--- src/rtl/spike_aer_encoder_pkg.sv ---
// Shared types and constants for the spike-to-AER encoder slice.
package spike_aer_encoder_pkg;

    localparam int unsigned AER_TS_W   = 16;
    localparam int unsigned AER_ADDR_W = 5;
    localparam int unsigned DROP_CNT_W = 16;

    // Event word layout for the default geometry: timestamp in the upper bits.
    typedef struct packed {
        logic [AER_TS_W-1:0]   ts;
        logic [AER_ADDR_W-1:0] addr;
    } aer_event_t;

    typedef enum logic {
        AER_IDLE,
        AER_SCAN
    } aer_state_t;

endpackage

--- src/rtl/spike_aer_fifo.sv ---
// Synchronous event FIFO with show-ahead head output taken straight from the
// storage registers; push while full is accepted only together with a pop.
module spike_aer_fifo #(
    parameter int unsigned DATA_W = 21,
    parameter int unsigned DEPTH  = 16,
    localparam int unsigned PTR_W = $clog2(DEPTH),
    localparam int unsigned CNT_W = PTR_W + 1
) (
    input  logic              clk,
    input  logic              rst,
    input  logic              push,
    input  logic [DATA_W-1:0] push_data,
    input  logic              pop,
    output logic [DATA_W-1:0] pop_data,
    output logic              full,
    output logic              empty,
    output logic [CNT_W-1:0]  count
);

    logic [DATA_W-1:0] mem [DEPTH];
    logic [PTR_W-1:0]  wr_ptr;
    logic [PTR_W-1:0]  rd_ptr;
    logic              wr_en;
    logic              rd_en;

    assign full     = (count == CNT_W'(DEPTH));
    assign empty    = (count == '0);
    assign wr_en    = push && (!full || pop);
    assign rd_en    = pop && !empty;
    assign pop_data = mem[rd_ptr];

    // Storage, pointers and occupancy; storage is cleared so the head reads zero after reset.
    always_ff @(posedge clk or posedge rst) begin
        if (rst) begin
            wr_ptr <= '0;
            rd_ptr <= '0;
            count  <= '0;
            for (int unsigned i = 0; i < DEPTH; i++) begin
                mem[i] <= '0;
            end
        end else begin
            if (wr_en) begin
                mem[wr_ptr] <= push_data;
                wr_ptr      <= wr_ptr + 1'b1;
            end
            if (rd_en) begin
                rd_ptr <= rd_ptr + 1'b1;
            end
            case ({wr_en, rd_en})
                2'b10:   count <= count + 1'b1;
                2'b01:   count <= count - 1'b1;
                default: count <= count;
            endcase
        end
    end

endmodule

--- src/rtl/spike_aer_encoder.sv ---
// Spike vector to AER stream encoder: captures a nonzero spike vector with its
// tick, serialises set bits lowest-address-first into an event FIFO.
// Optional statistics ports (evt_cnt, max_occ) exist when SPIKE_AER_STATS_EN is defined.
module spike_aer_encoder
    import spike_aer_encoder_pkg::*;
#(
    parameter int unsigned NUM_NEURONS = 32,
    parameter int unsigned FIFO_DEPTH  = 16,
    parameter int unsigned TS_W        = AER_TS_W,
    localparam int unsigned ADDR_W     = $clog2(NUM_NEURONS),
    localparam int unsigned OCC_W      = $clog2(FIFO_DEPTH) + 1
) (
    input  logic                   clk,
    input  logic                   rst,
    input  logic [NUM_NEURONS-1:0] spike_vec,
    output logic                   aer_valid,
    input  logic                   aer_ready,
    output logic [ADDR_W-1:0]      aer_addr,
    output logic [TS_W-1:0]        aer_ts,
    output logic                   busy,
    output logic                   overflow,
    output logic [DROP_CNT_W-1:0]  drop_cnt
`ifdef SPIKE_AER_STATS_EN
    ,
    output logic [31:0]            evt_cnt,
    output logic [OCC_W-1:0]       max_occ
`endif
);

    localparam int unsigned EV_W = TS_W + ADDR_W;

    aer_state_t             state;
    aer_state_t             state_nxt;
    logic [NUM_NEURONS-1:0] pend;
    logic [NUM_NEURONS-1:0] pend_nxt;
    logic [NUM_NEURONS-1:0] pend_rest;
    logic [TS_W-1:0]        cap_ts;
    logic [TS_W-1:0]        cap_ts_nxt;
    logic [TS_W-1:0]        ts_ctr;
    logic [ADDR_W-1:0]      low_idx;
    logic                   spike_any;
    logic                   last_bit;
    logic                   can_push;
    logic                   push;
    logic                   pop;
    logic                   drop;
    logic                   fifo_full;
    logic                   fifo_empty;
    logic [OCC_W-1:0]       fifo_cnt;
    logic [EV_W-1:0]        head;

    assign spike_any = |spike_vec;
    // Clearing the lowest set bit is pend & (pend - 1); empty result marks the last event.
    assign pend_rest = pend & (pend - 1'b1);
    assign last_bit  = (pend_rest == '0);
    assign pop       = aer_valid && aer_ready;
    assign can_push  = !fifo_full || pop;
    assign aer_valid = !fifo_empty;
    assign {aer_ts, aer_addr} = head;

    // Priority encoder: scan high to low so the lowest set index wins.
    always_comb begin
        low_idx = '0;
        for (int unsigned i = 0; i < NUM_NEURONS; i++) begin
            if (pend[NUM_NEURONS-1-i]) begin
                low_idx = ADDR_W'(NUM_NEURONS - 1 - i);
            end
        end
    end

    // Free-running tick counter, wraps silently.
    always_ff @(posedge clk or posedge rst) begin
        if (rst) begin
            ts_ctr <= '0;
        end else begin
            ts_ctr <= ts_ctr + 1'b1;
        end
    end

    // State register plus captured vector and its tick.
    always_ff @(posedge clk or posedge rst) begin
        if (rst) begin
            state  <= AER_IDLE;
            pend   <= '0;
            cap_ts <= '0;
        end else begin
            state  <= state_nxt;
            pend   <= pend_nxt;
            cap_ts <= cap_ts_nxt;
        end
    end

    // Next-state: capture in IDLE, clear one bit per accepted push in SCAN,
    // and chain straight into a new vector on the last-bit cycle.
    always_comb begin
        state_nxt  = state;
        pend_nxt   = pend;
        cap_ts_nxt = cap_ts;
        case (state)
            AER_IDLE: begin
                if (spike_any) begin
                    pend_nxt   = spike_vec;
                    cap_ts_nxt = ts_ctr;
                    state_nxt  = AER_SCAN;
                end
            end
            AER_SCAN: begin
                if (can_push) begin
                    pend_nxt = pend_rest;
                    if (last_bit) begin
                        if (spike_any) begin
                            pend_nxt   = spike_vec;
                            cap_ts_nxt = ts_ctr;
                        end else begin
                            state_nxt = AER_IDLE;
                        end
                    end
                end
            end
            default: state_nxt = AER_IDLE;
        endcase
    end

    // Outputs: busy flag, FIFO push strobe, and drop detection for vectors arriving mid-scan.
    always_comb begin
        busy = (state == AER_SCAN);
        push = (state == AER_SCAN) && can_push;
        drop = (state == AER_SCAN) && spike_any && !(can_push && last_bit);
    end

    // Sticky overflow flag and saturating drop counter.
    always_ff @(posedge clk or posedge rst) begin
        if (rst) begin
            overflow <= 1'b0;
            drop_cnt <= '0;
        end else if (drop) begin
            overflow <= 1'b1;
            if (drop_cnt != '1) begin
                drop_cnt <= drop_cnt + 1'b1;
            end
        end
    end

    spike_aer_fifo #(
        .DATA_W (EV_W),
        .DEPTH  (FIFO_DEPTH)
    ) u_fifo (
        .clk       (clk),
        .rst       (rst),
        .push      (push),
        .push_data ({cap_ts, low_idx}),
        .pop       (pop),
        .pop_data  (head),
        .full      (fifo_full),
        .empty     (fifo_empty),
        .count     (fifo_cnt)
    );

`ifdef SPIKE_AER_STATS_EN
    // Handshake counter and peak FIFO occupancy.
    always_ff @(posedge clk or posedge rst) begin
        if (rst) begin
            evt_cnt <= '0;
            max_occ <= '0;
        end else begin
            if (pop) begin
                evt_cnt <= evt_cnt + 1'b1;
            end
            if (fifo_cnt > max_occ) begin
                max_occ <= fifo_cnt;
            end
        end
    end
`else
    logic unused_occ;
    assign unused_occ = ^fifo_cnt;
`endif

endmodule

--- config.mk ---
export PLATFORM = asap7
export DESIGN_NAME = spike_aer_encoder
export DESIGN_NICKNAME = d
export VERILOG_FILES = /design/src/rtl/spike_aer_encoder_pkg.sv /design/src/rtl/spike_aer_fifo.sv /design/src/rtl/spike_aer_encoder.sv
export SDC_FILE = /design/constraint.sdc
export NUM_CORES = 1
export LEC_CHECK = 0
export BUFFER_PORTS_ARGS = -buffer_cell BUFx2_ASAP7_75t_R
export CORE_MARGIN = 1
export CORE_UTILIZATION = 55
export CORNER = BC
export CTS_CLUSTER_DIAMETER = 40
export DETAILED_ROUTE_END_ITERATION = 8
export HOLD_SLACK_MARGIN = 2.0
export PLACE_DENSITY = 0.79
export REMOVE_ABC_BUFFERS = 1
export SLEW_MARGIN = 20
export SYNTH_ARGS = -nofsm -noshare
export SYNTH_HDL_FRONTEND = slang
export SYNTH_SLANG_ARGS = --single-unit
--- constraint.sdc ---
# times in ps, capacitances in fF
create_clock -name clk -period 1390 [get_ports clk]
set_clock_uncertainty 20 [all_clocks]
set_input_delay 278 -clock clk [delete_from_list [all_inputs] [get_ports clk]]
set_output_delay 278 -clock clk [all_outputs]
set_load 1 [all_outputs]
==> results of run 1 <==
[stage by stage]
step / power (mW) / utilization [%] / std cells / worst slack, ps / instance area, sq um
after floorplan: 2.554 / - / 2616 / 134.5 / 346.1
after global placement: 2.672 / 57.88 / 2891 / 718.6 / 358.7
after detailed placement: 2.695 / 57.88 / 2891 / 716.4 / 358.7
after CTS: 3.029 / 59.34 / 2932 / 631.3 / 367.8
after global routing: 3.135 / 59.39 / 2933 / 606.9 / 368.1
final: 3.046 / 59.39 / 2933 / 616.7 / 368.1
[cell type report]
class	instances	area [sq um]
fillers	3071	251.6
flip-flops and latches	431	163.4
multi-input cells	1544	154.7
tie cells	431	18.85
inverters	210	9.229
clock buffers	32	8.223
repair buffers	92	7.436
well taps	184	5.365
clock inverters	9	0.8602
[report_power, final]
group,leakage [nW],total (mW),switching (mW),internal [mW]
Clock,8.74,0.338,0.169,0.170
Combinational,121,1.68,0.883,0.801
Sequential,51.6,1.02,0.227,0.796
[sequential cells by signal, indices dropped and copies added, names as in the netlist]
name           cells
u_fifo.count       5
pend              32
busy               1
ts_ctr            16
drop_cnt          16
u_fifo.wr_ptr      4
overflow           1
u_fifo.rd_ptr      4
cap_ts            16
u_fifo.mem       336
[how the worst min path moves through the flow]
stage | cells past startpoint | startpoint | endpoint | slack, ps
floorplan | 1 | u_fifo.mem[110]$_DFFE_PP0P_ | u_fifo.mem[110]$_DFFE_PP0P_ | 17
global placement | 1 | u_fifo.mem[119]$_DFFE_PP0P_ | u_fifo.mem[119]$_DFFE_PP0P_ | 18
detailed placement | 1 | u_fifo.mem[125]$_DFFE_PP0P_ | u_fifo.mem[125]$_DFFE_PP0P_ | 18
CTS | 1 | u_fifo.mem[125]$_DFFE_PP0P_ | u_fifo.mem[125]$_DFFE_PP0P_ | 19
global route | 1 | u_fifo.mem[118]$_DFFE_PP0P_ | u_fifo.mem[118]$_DFFE_PP0P_ | 19
finish | 1 | u_fifo.mem[114]$_DFFE_PP0P_ | u_fifo.mem[114]$_DFFE_PP0P_ | 18
[routing by layer]
metal | part of all wire, % | up-vias | routed length (um) | global-route usage (%)
M1 | - | 8352 | - | -
M2 | 33 | 13660 | 2504 | 28.93
M3 | 53 | 1876 | 3945 | 26.51
M4 | 12 | 108 | 909 | 2.251
M5 | 2.0 | 0 | 150 | 1.637
M6 | 0 | 0 | 0 | 0
M7 | 0 | - | 0 | 0
[kinds of logic after synthesis]
family	after synthesis	share of synthesized area (%)
compound gates	739	23.37
buf+inv	418	7.283
simple gates	770	20.07
other cells	1	0.01275
flops	431	47.61
fa+ha+maj	4	0.1955
xor+xnor	31	1.449
[cell usage after synthesis, types with 3 or more instances]
master	number
AND3x1	188
AOI211x1	8
OR4x1	14
OA211x2	156
OA21x2	169
AND5x1	6
AO21x1	159
XNOR2x2	21
OR2x2	26
OAI21x1	51
BUFx6f	3
NOR2x1	46
BUFx2	192
OAI22x1	4
AO221x1	10
AO32x1	13
AND4x1	16
DFFASRHQNx1	431
NAND2x1	301
XOR2x2	10
BUFx3	10
AOI21x1	161
OR5x1	11
INVx1	210
OR3x1	62
AND2x2	94
AOI22x1	3
[worst max-delay path, delay by kind of cell (launching register included)]
family / cells / cell delay (ps)
buffers and inverters: 4 / 198
AOI/OAI and AO/OA: 2 / 73
DFF: 1 / 43
and+or+nand+nor: 2 / 34
[cell usage in the layout, fill, tap and decap left out, types with 94 or more instances in the layout]
| cell | netlist | routed |
|---|---|---|
| DFFASRHQNx1 | 431 | 431 |
| AO21x1 | 159 | 159 |
| INVx1 | 210 | 208 |
| OA211x2 | 156 | 156 |
| AOI21x1 | 161 | 161 |
| AND2x2 | 94 | 94 |
| TIEHIx1 | 1 | 431 |
| OA21x2 | 169 | 169 |
| AND3x1 | 188 | 188 |
| NAND2x1 | 301 | 301 |
==> impl_metrics.ini, run 1 <==
[floorplanning]
initial_core_util_pct = 55.37
die_y_um = 26.98
io_pins = 75
die_w_um = 26.98
coreArea_sq_um = 619.7
die-area_sq_um = 727.8
row_count = 92

[critical_path]
crit_chain = BUFx6f > INVx2 > BUFx3 > OA211x2 > OR3x1 > AND3x1 > AO21x1 > BUFx2
r2r-end = cap_ts[2]$_DFFE_PP0P_
reg2reg_depth = 8
crit_end = aer_addr[2]
crit_path_max_fanout = 129
worstSetupPathType = flip-flop to output pin
critPathMaxStageDelay_ps = 83
startpoint_type = flip-flop
cpMaxStageDelayCell = INVx2
reg2reg_from = pend[2]$_DFFE_PP0P_
end_kind = output pin
arrival_ps = 475
critPathRequiredTime_ps = 1092
rrSetupSlack_ps = 920
cp-startpoint = u_fifo.rd_ptr[1]$_DFFE_PP0P_

[logic_synthesis]
ys_seq_elements = 431
syn-instance-count = 2394
postSynth.asyncResetShare_pct = 100.0
netlist.top_cell.by_area = DFFASRHQNx1
syn-cell-area_sq_um = 343.1
synth-warning-count = 1
netlist.area_leader.share_pct = 47.61
ys_seq_area_share_pct = 47.61
synth_area_leaders = DFFASRHQNx1, NAND2x1, AOI21x1
synth.distinct_cells = 39
ys.flop_type = DFFASRHQNx1
postSynthAreaPerCell_sq_um = 0.1433

[routing]
dr.pass1.iters = 4
drt-initial-drc-count = 675
wl_per_cell_um = 2.560
viasPerCell = 8.182
wl_um = 7509
vias = 24000
ant_nets = 0
drc = 0

[clocking]
post_cts_resize_count = 0
clk_latency_ps = 76
cts_setup_buffers = 0
cts_made_buffers = 23
clk_pin_slew_worst_paths_ps = 15
clock_sinks = 431
ctsHoldBuffers = 0
cts-root-buf = BUFx8
cts_tree = done
h-tree-depth = 1
ctsLongestPathBuffers = 3

[layout]
area_delta_synth_final_pct = 7.266
fin_nets = 2770
drive_gt1_share_pct = 22.70
diodes = 0

[grt]
track_usage_pct = 12.17
grt_pass1_vias = 21610
grt_max_degree = 138
grt_pass1_wl_um = 11660
gr-total-overflow = 0

[status]
status = completed

[timing]
fmax_mhz = 1293
setup_tns_ps = 0
slew_violations = 0
hold_viol_final = 0
grt_setup_unrepaired = no
min_period_over_period_pct = 55.63
maxSlewHeadroom_pct = 21.89
period_minus_slack_ps = 773.3
worstMarginPinSlew_ps = 249.9
hold_ws_ps = 18.39
setup_viol = 0

[min_path]
hp-class = flip-flop to flip-flop

[placed_design]
dp_hpwl_um = 4588
gp_congestion = 0.5699
place.port_buffers = 74

[power_and_ir_drop]
power.ir.vdd_worst_uv = 3825
p_per_area_mw_per_mm2 = 8275
power.leakage_nw = 181.8

[run]
cap_viol_max_count = 0
No activity file was read; power rests on OpenSTA's default activity.
==> run 2, diff against run 1 <==
==> constraint.sdc (replaced) <==
# times in ps, capacitances in fF
create_clock -name clk -period 740 [get_ports clk]
set_clock_uncertainty 20 [all_clocks]
set_input_delay 148 -clock clk [delete_from_list [all_inputs] [get_ports clk]]
set_output_delay 148 -clock clk [all_outputs]
set_load 1 [all_outputs]
==> impl_metrics.ini, run 2 (same netlist as run 1, synthesis figures left out) <==
[placed_design]
gp_congestion = 0.5810
dpl_worst_slack_ps = 245.1
dp_hpwl_um = 4683
place.port_buffers = 74
dp_cells = 2893

[routing]
drc = 0
ant_nets = 0
vias = 24040
viasPerCell = 8.182
wl_per_cell_um = 2.543
dr.pass1.iters = 4
drt-initial-drc-count = 809
wl_um = 7471

[critical_path]
cpMaxStageDelayCell = DFFASRHQNx1
crit_buf_inv = 2
crit_path_max_fanout = 114
r2r-end = u_fifo.mem[298]$_DFFE_PP0P_
rrSetupSlack_ps = 261
reg2reg_depth = 7
crit_chain = BUFx6f > OA211x2 > OR3x1 > AND3x1 > AO21x1 > BUFx2
worstSetupPathType = flip-flop to output pin
critPathMaxStageDelay_ps = 85
startpoint_type = flip-flop
reg2reg_from = busy$_DFF_PP0_
critPathRequiredTime_ps = 572
arrival_ps = 415
cpLargestDelayFamily = flip-flops
end_kind = output pin

[clocking]
clk_latency_ps = 74
cts_made_buffers = 23
cts_tree = done
post_cts_resize_count = 0
ctsHoldBuffers = 0
h-tree-depth = 1
cts-root-buf = BUFx8
clock_sinks = 431
clk_pin_slew_worst_paths_ps = 15
cts_setup_buffers = 0
ctsLongestPathBuffers = 3

[timing]
worstMarginPinSlew_ps = 286.4
min_period_over_period_pct = 78.82
period_minus_slack_ps = 583.3
grt_setup_unrepaired = no
hold_ws_ps = 18.11
slew_violations = 0
setup_ws_ps = 156.7
maxSlewHeadroom_pct = 10.51
hold_viol_final = 0
setup_viol = 0
fmax_mhz = 1714

[layout]
diodes = 0
reg_top3 = u_fifo.mem (336), pend (32)
final_cell_mix = DFFASRHQNx1, TIEHIx1, NAND2x1, INVx1, AND3x1
fin_nets = 2777
largest_reg_flops = 336
fin_cells = 2938
area_delta_synth_final_pct = 7.720
largest_register = u_fifo.mem
drive_gt1_share_pct = 22.84

[grt]
grt_pass1_wl_um = 11590
track_usage_pct = 12.06
gr-total-overflow = 0
grt_pass1_vias = 21550
grt_max_degree = 129

[power_and_ir_drop]
power.ir.vdd_worst_uv = 7178
power.leakage_nw = 183.5
p_per_area_mw_per_mm2 = 15550

[floorplanning]
io_pins = 75
die_y_um = 26.98
initial_core_util_pct = 55.37
coreArea_sq_um = 619.7
die_w_um = 26.98
row_count = 92
die-area_sq_um = 727.8

[status]
status = completed

[min_path]
hp-class = flip-flop to flip-flop
hold_end = u_fifo.mem[120]$_DFFE_PP0P_
min_path_cells = 1
hold_start = u_fifo.mem[120]$_DFFE_PP0P_

[run]
cap_viol_max_count = 0
==> run 2: cell types whose count changed in the layout (fill, tap and decap cells not counted), sizes merged <==
cell | previous run | this run
INV | 219 | 217
BUF | 124 | 131
==> run 2: how the worst max path moves through the flow <==
stage	endpoint	startpoint	depth (start not counted)
2_1_floorplan	aer_addr[0]	u_fifo.rd_ptr[0]$_DFFE_PP0P_	5
3_3_place_gp	u_fifo.mem[214]$_DFFE_PP0P_	aer_ready	9
3_5_place_dp	u_fifo.mem[214]$_DFFE_PP0P_	aer_ready	9
4_1_cts	aer_addr[2]	u_fifo.rd_ptr[2]$_DFFE_PP0P_	6
5_1_grt	aer_addr[2]	u_fifo.rd_ptr[2]$_DFFE_PP0P_	6
6_report	aer_ts[12]	u_fifo.rd_ptr[0]$_DFFE_PP0P_	6
==> run 2: where the power goes <==
| group | internal [mW] | leakage (nW) | switching, mW |
|---|---|---|---|
| Combinational | 1.52 | 123 | 1.65 |
| Clock | 0.333 | 9.01 | 0.311 |
| Sequential | 1.49 | 51.6 | 0.443 |
==> run 2: area by class of cell <==
type	instances	area, sq um
tie cells	431	18.85
well taps	184	5.365
repair buffers	99	8.806
inverters	210	9.229
flip-flops and latches	431	163.4
multi-input cells	1544	154.7
fillers	3002	250.1
clock inverters	7	0.6853
clock buffers	32	8.588
==> run 2: per-layer routing <==
metal,global-route usage (%),vias up,wire (um)
M1,-,8364,-
M2,29.66,13700,2533
M3,25.65,1857,3859
M4,1.771,120,927
M5,1.862,0,150
M6,0,0,0
M7,0,-,0
==> run 2: stage by stage <==
step	area (sq um)	util [%]	total power, mW	TNS, ps
3_3_place_gp	359.0	57.93	5.021	0
2_1_floorplan	346.1	-	4.740	-118589
3_5_place_dp	359.0	57.93	5.063	0
5_1_grt	369.6	59.65	5.904	0
4_1_cts	368.3	59.43	5.697	0
6_report	369.6	59.65	5.747	0
==> run 3, diff against run 2 <==
==> constraint.sdc (replaced) <==
# times in ps, capacitances in fF
create_clock -name clk -period 550 [get_ports clk]
set_clock_uncertainty 20 [all_clocks]
set_input_delay 110 -clock clk [delete_from_list [all_inputs] [get_ports clk]]
set_output_delay 110 -clock clk [all_outputs]
set_load 1 [all_outputs]
==> impl_metrics.ini, run 3 (same netlist as run 1, synthesis figures left out) <==
[critical_path]
arrival_ps = 371
worstSetupPathType = flip-flop to output pin
cp-startpoint = u_fifo.rd_ptr[0]$_DFFE_PP0P_
rrSetupSlack_ps = 125
crit_path_max_fanout = 98
critPathRequiredTime_ps = 420
reg2reg_depth = 9
startpoint_type = flip-flop
end_kind = output pin
reg2reg_from = pend[2]$_DFFE_PP0P_
r2r-end = pend[0]$_DFFE_PP0P_

[layout]
drive_gt1_share_pct = 23.09
largest_register = u_fifo.mem
largest_reg_flops = 336
area_delta_synth_final_pct = 7.959
fin_nets = 2784
reg_top3 = u_fifo.mem (336), pend (32)
final_cell_mix = DFFASRHQNx1, TIEHIx1, NAND2x1, INVx1, AND3x1
stdcell_area_sq_um = 370.4
fillers = 3038
diodes = 0

[power_and_ir_drop]
p_int_mw = 4.498
p_per_area_mw_per_mm2 = 20900
power_frac_seq_pct = 33.5
switching_power_mw = 3.245
power.ir.vdd_worst_uv = 11500
clockPowerShare_pct = 11.4
p_comb_share_pct = 55.1
power.leakage_nw = 185.0
switching_share_pct = 41.90

[routing]
viasPerCell = 8.126
dr.pass1.iters = 5
drc = 0
wl_um = 7587
drt-initial-drc-count = 669
wl_per_cell_um = 2.574
ant_nets = 0
vias = 23950

[clocking]
cts_tree = done
post_cts_resize_count = 0
cts_made_buffers = 23
ctsLongestPathBuffers = 3
ctsHoldBuffers = 0
clk_latency_ps = 75
cts-root-buf = BUFx8
clk_pin_slew_worst_paths_ps = 16
cts_setup_buffers = 0
h-tree-depth = 1
clock_sinks = 431

[timing]
worstMarginPinSlew_ps = 230.4
min_period_over_period_pct = 91.10
setup_ws_ps = 48.93
grt_setup_unrepaired = no
setup_viol = 0
hold_viol_final = 0
maxSlewHeadroom_pct = 28.00
fmax_mhz = 1996
period_minus_slack_ps = 501.1
slew_violations = 0

[floorplanning]
coreArea_sq_um = 619.7
die-area_sq_um = 727.8
die_w_um = 26.98
row_count = 92
io_pins = 75
initial_core_util_pct = 55.37
die_y_um = 26.98

[placed_design]
gp_congestion = 0.5747
dpl_worst_slack_ps = 134.6
dp_hpwl_um = 4740
place.port_buffers = 74
placed_area_sq_um = 360.9

[grt]
grt_pass1_vias = 21340
track_usage_pct = 12.28
grt_pass1_wl_um = 11710
gr-total-overflow = 0
grt_max_degree = 129

[min_path]
hp-class = flip-flop to flip-flop
min_path_cells = 1
hold_end = u_fifo.mem[118]$_DFFE_PP0P_
hold_start = u_fifo.mem[118]$_DFFE_PP0P_

[status]
status = completed

[run]
cap_viol_max_count = 0
==> run 3: critical path, cell delays in order, from the launching register on <==
cell,delay (ps)
DFFASRHQNx1,74
BUFx6f,35
OA211x2,56
OR3x1,22
AND3x1,14
AO21x1,17
BUFx2,15
==> run 3: layer usage <==
metal | routed length [um] | global-route usage [%] | share of wire, %
M2 | 2453 | 29.52 | 32
M3 | 3901 | 26.30 | 51
M4 | 1042 | 2.277 | 14
M5 | 177 | 1.895 | 2.3
M6 | 13 | 0 | 0.17
M7 | 0 | 0 | 0
==> run 3: cell type report <==
cell class	instances	area, sq um	share of cell area, %
clock buffer	33	8.777	2.369
clock inverter	8	0.7582	0.2047
inverter	210	9.229	2.491
multi-input combinational	1544	154.7	41.77
sequential	431	163.4	44.10
tap	184	5.365	1.448
tie	431	18.85	5.089
timing repair buffer	106	9.360	2.527
==> run 3: power groups by stage <==
stage	Combinational [mW]	Sequential, mW	Clock [mW]
after floorplan	3.53	2.71	0
after global placement	4.16	2.60	0
after detailed placement	4.21	2.62	0
after CTS	4.22	2.59	0.883
after global routing	4.42	2.62	0.918
final	4.27	2.59	0.883
==> run 3: stage by stage <==
stage / TNS [ps] / util, % / hold slack (ps) / std cells / power (mW)
after global routing: 0 / 59.78 / 18.94 / 2947 / 7.960
after detailed placement: 0 / 58.24 / 18.31 / 2906 / 6.824
after global placement: 0 / 58.21 / 18.02 / 2905 / 6.762
after CTS: 0 / 59.78 / 18.46 / 2947 / 7.694
after floorplan: -188047 / - / 16.91 / 2616 / 6.243
final: 0 / 59.78 / 18.50 / 2947 / 7.743
==> run 3: worst max path at each step <==
stage / slack (ps) / end / depth (start not counted)
final: 49 / aer_ts[2] / 6
after CTS: 66 / aer_addr[3] / 6
after floorplan: -537 / aer_addr[0] / 5
after global routing: 38 / aer_ts[2] / 6
after global placement: 129 / cap_ts[5]$_DFFE_PP0P_ / 8
after detailed placement: 135 / pend[30]$_DFFE_PP0P_ / 9
